`src/rtl/muldiv_unit.sv`:
```
// muldiv_unit: iterative integer multiply/divide unit, one bit per cycle.
//   Multiply: radix-2 shift-add on operand magnitudes into a 2*XLEN product.
//   Divide:   restoring division on magnitudes, one quotient bit per cycle.
//   The sign of the result is applied at the end.
//   A start accepted in cycle 0 produces its result in cycle XLEN+1.
// Ports:
//   clock, reset_n        rising-edge clock, async active-low reset
//   start, kill           request (sampled in IDLE), synchronous abort
//   funct3                000 MUL 001 MULH 010 MULHSU 011 MULHU
//                         100 DIV 101 DIVU 110 REM 111 REMU
//   rs1_data, rs2_data    operands, captured on the accepting edge
//   rd_in                 destination register index
//   busy                  high in CALC and DONE
//   done, RegWrite        one-cycle result pulse / register-file write enable
//   rd, write_data        write index and result; held outside DONE
module muldiv_unit #(
  parameter int XLEN = 32
) (
  input  logic            clock,
  input  logic            reset_n,
  input  logic            start,
  input  logic            kill,
  input  logic [2:0]      funct3,
  input  logic [XLEN-1:0] rs1_data,
  input  logic [XLEN-1:0] rs2_data,
  input  logic [4:0]      rd_in,
  output logic            busy,
  output logic            done,
  output logic            RegWrite,
  output logic [4:0]      rd,
  output logic [XLEN-1:0] write_data
);

  localparam int CW = $clog2(XLEN);
  localparam logic [CW-1:0] LAST = CW'(XLEN - 1);

  typedef enum logic [1:0] {IDLE = 2'd0, CALC = 2'd1, DONE = 2'd2} state_t;

  // Latched request: op, destination and the result sign decisions.
  typedef struct packed {
    logic [2:0] op;
    logic [4:0] rd;
    logic       q_neg;   // negate product / quotient
    logic       r_neg;   // negate remainder (sign of dividend)
    logic       b_zero;  // divisor was zero
  } req_t;

  state_t          state;
  req_t            req;
  logic [CW-1:0]   cnt;
  logic [XLEN-1:0] hi;   // mul: product high half; div: partial remainder
  logic [XLEN-1:0] lo;   // mul: multiplier/product low; div: dividend/quotient
  logic [XLEN-1:0] bop;  // mul: multiplicand magnitude; div: divisor magnitude

  // Operand conditioning at start. MUL is handled unsigned: its low
  // half does not depend on signedness.
  logic            a_signed, b_signed, a_neg, b_neg;
  logic [XLEN-1:0] a_mag, b_mag;

  always_comb begin
    a_signed = (funct3 == 3'b001) || (funct3 == 3'b010) ||
               (funct3 == 3'b100) || (funct3 == 3'b110);
    b_signed = (funct3 == 3'b001) || (funct3 == 3'b100) || (funct3 == 3'b110);
    a_neg    = a_signed & rs1_data[XLEN-1];
    b_neg    = b_signed & rs2_data[XLEN-1];
    a_mag    = a_neg ? -rs1_data : rs1_data;
    b_mag    = b_neg ? -rs2_data : rs2_data;
  end

  // One iteration of either algorithm.
  logic            is_div;
  logic [XLEN:0]   sum, sh, diff;
  logic [XLEN-1:0] nhi, nlo;

  always_comb begin
    is_div = req.op[2];
    sum    = {1'b0, hi} + (lo[0] ? {1'b0, bop} : {(XLEN+1){1'b0}});
    sh     = {hi, lo[XLEN-1]};
    diff   = sh - {1'b0, bop};
    if (is_div) begin
      // diff[XLEN] set means the trial subtraction borrowed: restore.
      if (!diff[XLEN]) begin
        nhi = diff[XLEN-1:0];
        nlo = {lo[XLEN-2:0], 1'b1};
      end else begin
        nhi = sh[XLEN-1:0];
        nlo = {lo[XLEN-2:0], 1'b0};
      end
    end else begin
      // Add-then-shift-right keeps the carry as the new product MSB.
      nhi = sum[XLEN:1];
      nlo = {sum[0], lo[XLEN-1:1]};
    end
  end

  // Result from the final iteration's outputs, so it is ready on the
  // edge that enters DONE.
  logic [2*XLEN-1:0] prod, prod_s;
  logic [XLEN-1:0]   quo, rem, result;

  always_comb begin
    prod   = {nhi, nlo};
    prod_s = req.q_neg ? -prod : prod;
    // Divide by zero leaves |rs1| as remainder; only the quotient needs
    // forcing, since a negated all-ones would be wrong.
    quo    = req.b_zero ? {XLEN{1'b1}} : (req.q_neg ? -nlo : nlo);
    rem    = req.r_neg ? -nhi : nhi;
    if (is_div)
      result = req.op[1] ? rem : quo;
    else
      result = (req.op[1:0] == 2'b00) ? prod_s[XLEN-1:0] : prod_s[2*XLEN-1:XLEN];
  end

  always_ff @(posedge clock or negedge reset_n) begin
    if (!reset_n) begin
      state      <= IDLE;
      req        <= '0;
      cnt        <= '0;
      hi         <= '0;
      lo         <= '0;
      bop        <= '0;
      busy       <= 1'b0;
      done       <= 1'b0;
      RegWrite   <= 1'b0;
      rd         <= '0;
      write_data <= '0;
    end else begin
      case (state)
        IDLE: begin
          if (start && !kill) begin
            state      <= CALC;
            busy       <= 1'b1;
            cnt        <= '0;
            req.op     <= funct3;
            req.rd     <= rd_in;
            req.q_neg  <= a_neg ^ b_neg;
            req.r_neg  <= a_neg;
            req.b_zero <= (rs2_data == '0);
            hi         <= '0;
            lo         <= a_mag;
            bop        <= b_mag;
          end
        end
        CALC: begin
          if (kill) begin
            state <= IDLE;
            busy  <= 1'b0;
          end else begin
            hi  <= nhi;
            lo  <= nlo;
            cnt <= cnt + 1'b1;
            if (cnt == LAST) begin
              state      <= DONE;
              done       <= 1'b1;
              RegWrite   <= (req.rd != 5'd0);
              rd         <= req.rd;
              write_data <= result;
            end
          end
        end
        DONE: begin
          // Leaves unconditionally; kill here has the same effect.
          state    <= IDLE;
          busy     <= 1'b0;
          done     <= 1'b0;
          RegWrite <= 1'b0;
        end
        default: begin
          state    <= IDLE;
          busy     <= 1'b0;
          done     <= 1'b0;
          RegWrite <= 1'b0;
        end
      endcase
    end
  end

endmodule

```
`config.mk`:
```
export PLATFORM = ihp-sg13g2
export DESIGN_NAME = muldiv_unit
export DESIGN_NICKNAME = d
export VERILOG_FILES = /design/src/rtl/muldiv_unit.sv
export SDC_FILE = /design/constraint.sdc
export NUM_CORES = 1
export LEC_CHECK = 0
export BUFFER_PORTS_ARGS = -buffer_cell sg13g2_buf_2
export CORE_UTILIZATION = 25
export DETAILED_ROUTE_END_ITERATION = 8
export GPL_TIMING_DRIVEN = 0
export PLACE_DENSITY = 0.43
export SYNTH_ARGS = -nofsm -noshare
export SYNTH_HDL_FRONTEND = slang
export SYNTH_SLANG_ARGS = --single-unit
```
`constraint.sdc`:
```
create_clock -name clock -period 3.6 [get_ports clock]
set_input_delay 0.18 -clock clock [delete_from_list [all_inputs] [get_ports clock]]
set_output_delay 0.18 -clock clock [all_outputs]
set_load 0.03 [all_outputs]
```
==> summary.txt, run 1 <==
Pwr
  • Pwr dens: 372 nW/µm²
  • Lkg Pwr: around 5600 nW
  • Final total power: 14.2 mW
  • Maximum vdd drop: 19.0 mV

STA
  • Setup_tns: -5.70 ns
  • Final worst setup slack: -0.410 ns
  • Final Max Tran Viols: 0
  • Fmax: 249 MHz
  • Fin. Hold Viols: 0
  • Min Hold Slack: about 0.074 ns
  • Post-route minimum period: 4.01 ns
  • Slew @ Worst Pin: 0.552 ns
  • Final period utilization: 111%
  • Max-fanout violation count: 1
  • Slew margin rel.: 78.0%
  • Final setup fails: 28
  • Worst Skew: 0.0345 ns
  • RSZ-0062 raised after global routing: yes

Drt
  • Post-DRT Antenna Nets: 0
  • Via count: 20000
  • Drt first pass iters: 5
  • Final wirelength: ~110 mm
  • Vias per cell: roughly 6.6
  • Routed length per instance: 37.5 µm
  • DR iter-0 viols: 1398
  • DRC Markers: 0

Logic synthesis
  • Share of the yosys chip area belonging to registers: 24.0%
  • Mux cell area share after synthesis: 3.99%
  • Mapped cell area: 31400 µm²
  • Synth Area per Inst: 12.2 µm²
  • Largest family of logic cells by synthesized area: simple AND/OR/NAND/NOR gates
  • Simple-gate area share of the yosys netlist: between 20% and 30%
  • Synthesized instance count: 2572
  • Yosys cell types: 39
  • Post-synthesis register bit count: 154
  • Post-synthesis compound-gate area fraction: 19.9%
  • Synth warn: 1
  • Area share of xor/xnor cells in the synthesized design: 11.0%
  • Syn nets: 2648

Layout
  • Utilization after layout: between 30% and 40%
  • Fin area: between 30000 and 40000 µm²
  • ANT cells: 0
  • Final #Nets: between 3000 and 4000
  • Ratio of cells with drive above 1 in the final layout: between 10% and 20%
  • Area Overhead vs Synth: 21.9%

Setup path
  • Top Family by Delay on Critical Path: buffers and inverters
  • CP bufs+invs: 12
  • Crit path max fanout: 7
  • Worst EP required: about 3.8 ns
  • CP Capture Type: flop
  • Worst stage delay on the critical path: roughly 0.31 ns
  • Worst reg-to-reg setup slack: -0.41 ns
  • CP Class: reg -> reg
  • Cell mode on critical path: buf_16
  • Worst path slowest cell: a221oi_1
  • CP arrival: ~4.2 ns
  • Worst Setup Start Kind: flop

CTS
  • Clock latency on the worst-skew pair: 0.33 ns
  • CTS tree: done
  • Reg clk slew, reported paths: 0.02 ns
  • Clock Sinks: approximately 150
  • CTS H-tree depth: 5
  • Max Root-Sink Buffers: 3
  • CTS Buf Count: about 50
  • Clock root buffer: buf_16

GRT
  • Largest net degree at the start of global routing: 17
  • Overflow left after global routing: 0
  • Vias in the first global route: 19800
  • First-pass GRT wire length: 162 mm
  • Overall routing resource usage: 9.62%
  • Initial antenna violation count: 0

Place
  • DP HPWL: 94.4 mm
  • Placed cell area: 33700 µm²
  • # port buffers: 104
  • GPL Wtd Cong: 0.499

Status
  • Failing checks: max-fanout violations, negative setup slack
  • Outcome: finished, violations left

Job
  • Max_cap viols: 0

Min path
  • Worst min path class: in -> reg

Floorplanning
  • # IOs: between 100 and 150
  • Die X: 389 µm
  • Core outline area: 124000 µm²
  • Die H: approximately 390 µm
  • Die area: ~150000 µm²
  • Row count: 93
  • Well tap count: 0
  • Initial Utilization: 25.3%
path summary, 6_finish.rpt:
| check | startpoint | end | cells after the start |
|---|---|---|---|
| max | bop[6]$_DFFE_PN0P_ | write_data[29]$_DFFE_PN0P_ | 28 |
| min | rs2_data[31] | bop[31]$_DFFE_PN0P_ | 3 |
| max reg2reg | bop[6]$_DFFE_PN0P_ | write_data[29]$_DFFE_PN0P_ | 28 |
| min reg2reg | write_data[10]$_DFFE_PN0P_ | write_data[10]$_DFFE_PN0P_ | 2 |
| max in group asynchronous | reset_n | hi[0]$_DFFE_PN0P_ | 5 |
| min in group asynchronous | reset_n | hi[24]$_DFFE_PN0P_ | 2 |
layer usage:
layer	global-route usage (%)	wire (µm)	up-vias
Metal1	-	-	9791
Metal2	22.0	54700	9541
Metal3	16.7	54900	687
Metal4	0.266	4780	12
Metal5	0.0690	144	-
synthesized netlist by cell type (all sizes together):
library cell / number / area share (%)
nand2: 329 / 7.6
or2: 44 / 1.3
mux2: 69 / 4.0
nor2b: 55 / 1.6
dfrbpq: 154 / 24
and2: 54 / 1.6
or3: 19 / 0.77
a21o: 53 / 2.1
a22oi: 50 / 1.7
nor4: 39 / 1.6
nand3: 78 / 2.3
or4: 12 / 0.55
inv: 94 / 1.7
and3: 29 / 1.2
xnor2: 147 / 6.8
nor3: 68 / 2.0
nand2b: 64 / 1.9
o21ai: 294 / 8.5
buf: 340 / 9.8
nand4: 50 / 1.7
and4: 15 / 0.69
a221oi: 65 / 3.0
xor2: 90 / 4.2
nor2: 191 / 4.4
nand3b: 13 / 0.53
a21oi: 156 / 4.5
kinds of logic (layout without fill, tap and decap cells):
logic type                Yosys count  count (layout)
muxes                              69              69
DFF                               154             154
xor gates and xnor gates          237             237
and+or+nand+nor                  1060            1060
AOI/OAI and AO/OA                 618             618
buffers and inverters             434             914
layout make-up:
type / count / area (µm²)
fill: 8603 / 86100
multi-input combinational: 1984 / 20600
sequential: 154 / 7550
timing repair buffer: 441 / 4340
buffer: 324 / 3060
clock buffer: 49 / 2220
inverter: 94 / 524
clock inverter: 6 / 32.7
placed cells by master, fill, tap and decap left out, drive strengths merged:
cell type / n
a21o: 53
a21oi: 156
a221oi: 65
a22oi: 50
and2: 54
and3: 29
and4: 15
buf: 804
dfrbpq: 154
dlygate4sd3: 10
inv: 100
mux2: 69
nand2: 329
nand2b: 64
nand3: 78
nand3b: 13
nand4: 50
nor2: 191
nor2b: 55
nor3: 68
nor4: 39
o21ai: 294
or2: 44
or3: 19
or4: 12
xnor2: 147
xor2: 90
tightest hold or removal path: cells and delay by family:
kind            cells  cell delay, ns
compound gates      1            0.05
simple gates        1            0.04
buf+inv             1            0.07
timing repair:
item                       CTS  global route
setup buffers              102            40
hold buffers                 5             5
gates resized for setup    174            66
setup endpoints to repair   68            40
pin swaps                   76            58
hold endpoints to repair     5             5
power by group:
part	switching, mW	internal [mW]	total [mW]
Combinational	4.94	3.58	8.53
Clock	0.781	1.98	2.76
Sequential	0.141	2.80	2.95
Total	5.87	8.36	14.2
state kept, by name, indices dropped and copies added (netlist names):
signal	cells
hi	32
lo	32
write_data	32
is_div	1
state	2
req	10
bop	32
done	1
busy	1
cnt	5
rd	5
RegWrite	1
through the flow:
stage / setup slack (ns) / std cells
5_1_grt: -0.590 / 3052
2_1_floorplan: 0.364 / 2572
6_report: -0.410 / 3052
3_5_place_dp: -2.13 / 2863
4_1_cts: -0.388 / 3016
3_3_place_gp: -0.700 / 2676
No activity file was read; power rests on OpenSTA's default activity.
==> run 2, diff against run 1 <==
--- a/config.mk
+++ b/config.mk
@@ -5,11 +5,13 @@
 export SDC_FILE = /design/constraint.sdc
 export NUM_CORES = 1
 export LEC_CHECK = 0
+export ABC_AREA = 1
 export BUFFER_PORTS_ARGS = -buffer_cell sg13g2_buf_2
 export CORE_UTILIZATION = 25
 export DETAILED_ROUTE_END_ITERATION = 8
 export GPL_TIMING_DRIVEN = 0
 export PLACE_DENSITY = 0.43
+export SKIP_CTS_REPAIR_TIMING = 1
 export SYNTH_ARGS = -nofsm -noshare
 export SYNTH_HDL_FRONTEND = slang
 export SYNTH_SLANG_ARGS = --single-unit
==> summary.txt, run 2 <==
GRT
  • First-pass GRT wire length: 127 mm (-22%)
  • Overall routing resource usage: 8.56% (-1.1 points)
  • Vias in the first global route: 16600 (-16%)
  • Initial antenna violation count: 0 (unchanged)
  • Overflow left after global routing: 0 (unchanged)
  • Largest net degree at the start of global routing: 17 (unchanged)

Setup path
  • CP Capture Type: flop
  • Crit path max fanout: 8 (+1)
  • Worst stage delay on the critical path: 0.23 ns (-0.08 ns)
  • CP Class: reg -> reg
  • Worst EP required: 3.80 ns (about the same)
  • CP arrival: 4.27 ns (+0.06 ns)
  • Worst Setup Start Kind: flop
  • Cell mode on critical path: nand2_2
  • Worst r2r path cells: 46 (+64%)
  • Worst path slowest cell: nor3_2

Drt
  • Vias per cell: 6.01 (-8.5%)
  • Via count: 17000 (-15%)
  • DR WL Metal4: 3.66 mm (-24%)
  • Drt first pass iters: 5 (unchanged)
  • WL Metal3: 41.6 mm (-24%)
  • Final wirelength: 90.2 mm (-21%)
  • Post-DRT Antenna Nets: 0 (unchanged)
  • Routed length per instance: 31.8 µm (-15%)
  • DRC Markers: 0 (unchanged)
  • DR iter-0 viols: 791 (-43%)
  • Metal2 WL: 44.7 mm (-18%)

Pwr
  • Lkg Pwr: 4850 nW (-13%)
  • Clock power frac: 24.8% (+5.4 points)
  • Final total power: 11.1 mW (-22%)
  • Sw Pwr: 4.18 mW (-29%)
  • Pint: 6.87 mW (-18%)
  • Logic gate share of total power: 48.6% (-11 points)
  • Maximum vdd drop: 22.0 mV (+16%)
  • Sw Share: 37.8% (-3.4 points)
  • Seq pwr share: 26.6% (+5.9 points)
  • Pwr dens: 328 nW/µm² (-12%)

STA
  • Fin. Hold Viols: 0 (unchanged)
  • Slew margin rel.: 83.2% (+5.2 points)
  • Final period utilization: 113% (+1.7 points)
  • Fmax: 246 MHz (-1.5%)
  • Final setup fails: 31 (+11%)
  • Setup_tns: -11.57 ns (-5.87 ns)
  • Min Hold Slack: 0.0859 ns (+0.0119 ns)
  • RSZ-0062 raised after global routing: yes
  • Worst Skew: 0.0258 ns (-0.00875 ns)
  • Final worst setup slack: -0.472 ns (-0.0625 ns)
  • Final Max Tran Viols: 0 (unchanged)
  • Max-fanout violation count: 1 (unchanged)
  • Slew @ Worst Pin: 0.421 ns (-0.130 ns)
  • Post-route minimum period: 4.07 ns (+0.0625 ns)

Layout
  • Area Overhead vs Synth: 22.0%
  • Ratio of cells with drive above 1 in the final layout: 18.8% (+4.7 points)
  • Most frequent cells in the layout: 374 x nand2_1, 292 x buf_1, 271 x inv_1
  • Layout Cells excl Fill: 2835 (-7.1%)
  • Area occupied by multi-input gates: 16700 µm² (-19%)
  • ANT cells: 0 (unchanged)
  • Final #Nets: 2907 (-6.9%)
  • Fin area: 33700 µm² (-12%)
  • FILL cells: 7674 (-11%)
  • FF/Latch Area: 7550 µm² (about the same)
  • Commonest non-fill, non-tap cell in the layout: nand2_1

Place
  • GPL Wtd Cong: 0.530 (+6.2%)
  • Dpl cells: 2629 (-8.2%)
  • # port buffers: 115 (+11%)
  • DP HPWL: 74.1 mm (-22%)
  • Placed cell area: 29500 µm² (-13%)

CTS
  • CTS Buf Count: 49 (unchanged)
  • Max Root-Sink Buffers: 3 (unchanged)
  • CTS tree: done
  • CTS H-tree depth: 5 (unchanged)
  • Clock Sinks: 154 (unchanged)
  • Reg clk slew, reported paths: 0.02 ns (about the same)
  • Clock root buffer: buf_16
  • Clock latency on the worst-skew pair: 0.32 ns (about the same)

Logic synthesis
  • Most common cell in the netlist: nand2_1
  • Synth area leaders: dfrbpq_1 27%, nand2_1 11%, o21ai_1 8.6%
  • Commonest register cell after synthesis: dfrbpq_1
  • Synth Area per Inst: 11.5 µm² (-5.7%)
  • Synthesized instance count: 2396 (-6.8%)
  • Mapped cell area: 27600 µm² (-12%)
  • Synth warn: 1 (unchanged)
  • Share of the yosys chip area belonging to registers: 27.4% (+3.3 points)
  • Synth cell count leaders: 416 x nand2_1, 273 x inv_1, 263 x nor2_1
  • Post-synthesis register bit count: 154 (unchanged)
  • Yosys cell types: 37 (-5.1%)
  • Yosys top cell area share: 27.4% (+3.3 points)
  • Area leader, netlist: dfrbpq_1
  • Syn nets: 2472 (-6.6%)

Floorplanning
  • Die H: 367 µm (-5.7%)
  • Row count: 87 (-6.5%)
  • Well tap count: 0 (unchanged)
  • Die area: 135000 µm² (-11%)
  • Core outline area: 109000 µm² (-12%)
  • # IOs: 116 (unchanged)
  • Die X: 367 µm (-5.7%)
  • Initial Utilization: 25.3% (+0.027 points)

Job
  • Max_cap viols: 0 (unchanged)

Status
  • Failing checks: max-fanout violations, negative setup slack
  • Outcome: finished, violations left

Min path
  • Hold depth: 3 (unchanged)
  • Worst min path class: in -> reg
-- run 2: worst paths after layout --
check / startpoint / endpoint / slack [ns]
worst min-delay path: funct3[2] / is_div$_DFFE_PN0P_ / 0.09
worst min register to register: state[1]$_DFFE_PN0P_ / busy$_DFFE_PN0P_ / 0.28
max in group asynchronous: reset_n / hi[17]$_DFFE_PN0P_ / 2.10
min in group asynchronous: reset_n / write_data[5]$_DFFE_PN0P_ / 0.55
worst max-delay path: hi[0]$_DFFE_PN0P_ / write_data[28]$_DFFE_PN0P_ / -0.47
worst max register to register: hi[0]$_DFFE_PN0P_ / write_data[28]$_DFFE_PN0P_ / -0.47
-- run 2: critical path: cells and delay by family (launching register included) --
kind                   cells  cell delay, ns
AND/OR/NAND/NOR           39            3.04
buffers and inverters      5            0.42
AO/OA/AOI/OAI              2            0.29
flip-flops                 1            0.20
-- run 2: final cells by class --
class | instances | share of cell area (%)
Clock inverter | 6 | 0.0970
Buffer | 137 | 6.28
Sequential cell | 154 | 22.4
Multi-Input combinational cell | 1807 | 49.6
Clock buffer | 49 | 6.60
Timing Repair Buffer | 385 | 9.93
Inverter | 297 | 5.05
-- run 2: metrics by stage --
stage | util [%] | setup slack, ns
2_1_floorplan | - | 0.264
3_3_place_gp | 26.2 | -0.640
3_5_place_dp | 27.0 | -1.11
4_1_cts | 29.1 | -1.09
5_1_grt | 30.9 | -0.689
6_report | 30.9 | -0.472
-- run 2: logic make-up (layout without fill, tap and decap cells) --
kind of cell	Yosys count	count (layout)	share of synthesized area, %
compound gates	516	516	17.3
xor+xnor	112	112	5.89
buf+inv	435	874	13.6
flops	154	154	27.4
mux	7	7	0.460
simple gates	1172	1172	35.4
-- run 2: per-layer routing --
metal   track usage (%)  part of all wire (%)
Metal2             19.5                    50
Metal3             14.7                    46
Metal4            0.353                   4.1
Metal5           0.0716                  0.30
-- run 2: power by group through the flow --
stage	clock network, mW	registers, mW	logic, mW
finish	2.74	2.94	5.37
global route	2.85	2.98	5.86
CTS	2.76	2.94	4.77
detailed placement	0	2.96	4.74
global placement	0	2.97	4.60
floorplan	0	2.91	3.33
==> run 3, diff against run 2 <==
--- a/config.mk
+++ b/config.mk
@@ -7,10 +7,10 @@
 export LEC_CHECK = 0
 export ABC_AREA = 1
 export BUFFER_PORTS_ARGS = -buffer_cell sg13g2_buf_2
-export CORE_UTILIZATION = 25
+export CORE_UTILIZATION = 41
 export DETAILED_ROUTE_END_ITERATION = 8
 export GPL_TIMING_DRIVEN = 0
-export PLACE_DENSITY = 0.43
+export PLACE_DENSITY = 0.62
 export SKIP_CTS_REPAIR_TIMING = 1
 export SYNTH_ARGS = -nofsm -noshare
 export SYNTH_HDL_FRONTEND = slang
==> summary.txt, run 3 (synthesized netlist as in run 2, its figures left out) <==
Min path
  • Hold path start: rs2_data[12]
  • Worst min path class: in -> reg

STA
  • Max-fanout violation count: 1 (unchanged)
  • Slew margin rel.: 84.8% (+1.6 points)
  • RSZ-0062 raised after global routing: yes
  • Fin. Hold Viols: 0 (unchanged)
  • Final Max Tran Viols: 0 (unchanged)
  • Setup_tns: -10.96 ns (+0.606 ns)
  • Post-route minimum period: 4.07 ns (-0.000645 ns)
  • Final period utilization: 113% (about the same)
  • Final setup fails: 32 (+3.2%)
  • Slew @ Worst Pin: 0.381 ns (-0.0405 ns)
  • Final worst setup slack: -0.472 ns (+0.000645 ns)
  • Fmax: 246 MHz (about the same)
  • Worst Skew: 0.00932 ns (-0.0164 ns)

Setup path
  • Critical R2R Launch: hi[0]$_DFFE_PN0P_
  • Cell mode on critical path: nand2_2
  • CP bufs+invs: 7 (+2)
  • Worst stage delay on the critical path: 0.25 ns (+0.02 ns)
  • Critical Path Source: hi[0]$_DFFE_PN0P_
  • Worst Setup Start Kind: flop
  • CP Class: reg -> reg
  • Worst EP required: 3.85 ns (+0.05 ns)
  • Top Family by Delay on Critical Path: simple AND/OR/NAND/NOR gates
  • CP arrival: 4.32 ns (+0.05 ns)
  • Worst path slowest cell: nor3_2
  • CP Capture Type: flop
  • Crit path max fanout: 8 (unchanged)

Place
  • DP HPWL: 62.9 mm (-15%)
  • Dpl cells: 2629 (unchanged)
  • Pre-CTS setup slack: -0.829 ns (+0.282 ns)
  • GPL Wtd Cong: 0.506 (-4.7%)
  • Placed cell area: 29500 µm² (unchanged)
  • # port buffers: 115 (unchanged)

Pwr
  • Sw Share: 39.0% (+1.2 points)
  • Clock power frac: 19.3% (-5.5 points)
  • Maximum vdd drop: 25.9 mV (+18%)
  • Seq pwr share: 28.9% (+2.3 points)
  • Pwr dens: 308 nW/µm² (-6.1%)
  • Logic gate share of total power: 51.8% (+3.2 points)
  • Final total power: 10.2 mW (-7.9%)
  • Pint: 6.20 mW (-9.6%)
  • Sw Pwr: 3.98 mW (-4.9%)
  • Lkg Pwr: 2260 nW (-53%)

Layout
  • Final #Nets: 2915 (+0.28%)
  • Ratio of cells with drive above 1 in the final layout: 18.0% (-0.76 points)
  • Fin area: 33000 µm² (-1.9%)
  • FILL cells: 4153 (-46%)
  • Commonest non-fill, non-tap cell in the layout: nand2_1
  • Area Overhead vs Synth: 19.7%
  • ANT cells: 0 (unchanged)
  • Layout Cells excl Fill: 2843 (+0.28%)
  • Most frequent cells in the layout: 376 x nand2_1, 303 x buf_1, 273 x inv_1

Floorplanning
  • Die area: 86700 µm² (-36%)
  • Die H: 294 µm (-20%)
  • Initial Utilization: 41.5% (+16 points)
  • Die X: 294 µm (-20%)
  • Well tap count: 0 (unchanged)
  • # IOs: 116 (unchanged)
  • Row count: 68 (-22%)
  • Core outline area: 66500 µm² (-39%)

CTS
  • CTS Buf Count: 49 (unchanged)
  • Clock root buffer: buf_8
  • Clock latency on the worst-skew pair: 0.38 ns (+0.06 ns)
  • Max Root-Sink Buffers: 3 (unchanged)
  • Clock Sinks: 154 (unchanged)
  • Reg clk slew, reported paths: 0.03 ns (about the same)
  • CTS H-tree depth: 5 (unchanged)
  • CTS tree: done

Drt
  • DRC Markers: 0 (unchanged)
  • WL Metal3: 35.0 mm (-16%)
  • DR iter-0 viols: 1273 (+61%)
  • Metal2 WL: 37.8 mm (-15%)
  • Drt first pass iters: 5 (unchanged)
  • Routed length per instance: 27.5 µm (-14%)
  • Final wirelength: 78.0 mm (-13%)
  • DR WL Metal4: 5.12 mm (+40%)
  • Post-DRT Antenna Nets: 0 (unchanged)
  • Vias per cell: 6.09 (+1.5%)
  • Via count: 17300 (+1.8%)

GRT
  • Initial antenna violation count: 0 (unchanged)
  • Overall routing resource usage: 11.4% (+2.8 points)
  • Overflow left after global routing: 0 (unchanged)
  • Vias in the first global route: 16300 (-1.9%)
  • First-pass GRT wire length: 113 mm (-11%)
  • Largest net degree at the start of global routing: 17 (unchanged)

Status
  • Failing checks: max-fanout violations, negative setup slack
  • Outcome: finished, violations left

Job
  • Max_cap viols: 0 (unchanged)
## run 3: cell count changes in the layout (fill, tap and decap cells not counted), sizes merged
| cell | previous run | this run |
|---|---|---|
| buf | 563 | 566 |
| dlygate4sd3 | 7 | 12 |
## run 3: final timing paths
check	slack, ns	to	cells after the start
worst min register to register	0.28	write_data[22]$_DFFE_PN0P_	2
worst max-delay path	-0.47	write_data[18]$_DFFE_PN0P_	47
worst min-delay path	0.02	bop[12]$_DFFE_PN0P_	3
max in group asynchronous	2.38	req[5]$_DFFE_PN0P_	6
min in group asynchronous	0.49	write_data[29]$_DFFE_PN0P_	3
worst max register to register	-0.47	write_data[18]$_DFFE_PN0P_	47
## run 3: power by group through the flow
stage	logic (mW)	clock network (mW)	registers, mW
after global placement	4.39	0	2.96
after detailed placement	4.58	0	2.95
after floorplan	3.33	0	2.91
final	5.27	1.97	2.94
after CTS	4.60	1.98	2.93
after global routing	5.71	2.07	2.97
## run 3: per-layer routing
metal   global-route usage (%)  part of all wire (%)  up-vias
Metal1                       -                     -     8681
Metal2                    26.9                    48     7919
Metal3                    19.0                    45      708
Metal4                   0.315                   6.6       20
Metal5                       0                  0.15        -
## run 3: final cells by class
| cell class | count | area (µm²) | area share, % |
|---|---|---|---|
| clock inverter | 6 | 32.7 | 0.0989 |
| clock buffer | 49 | 1500 | 4.55 |
| inverter | 297 | 1700 | 5.16 |
| sequential | 154 | 7550 | 22.9 |
| multi-input combinational | 1807 | 16600 | 50.4 |
| buffer | 136 | 2070 | 6.26 |
| timing repair buffer | 394 | 3520 | 10.7 |
## run 3: tightest hold or removal path: stages
cell and delay [ns]:
buf_2 0.06, xnor2_1 0.08, a21oi_1 0.05
## run 3: through the flow
stage / util [%] / hold slack, ns
4_1_cts: 46.6 / -0.0596
3_5_place_dp: 44.3 / 0.265
2_1_floorplan: - / 0.251
6_report: 49.7 / 0.0233
3_3_place_gp: 43.0 / 0.272
5_1_grt: 49.7 / 0.000902
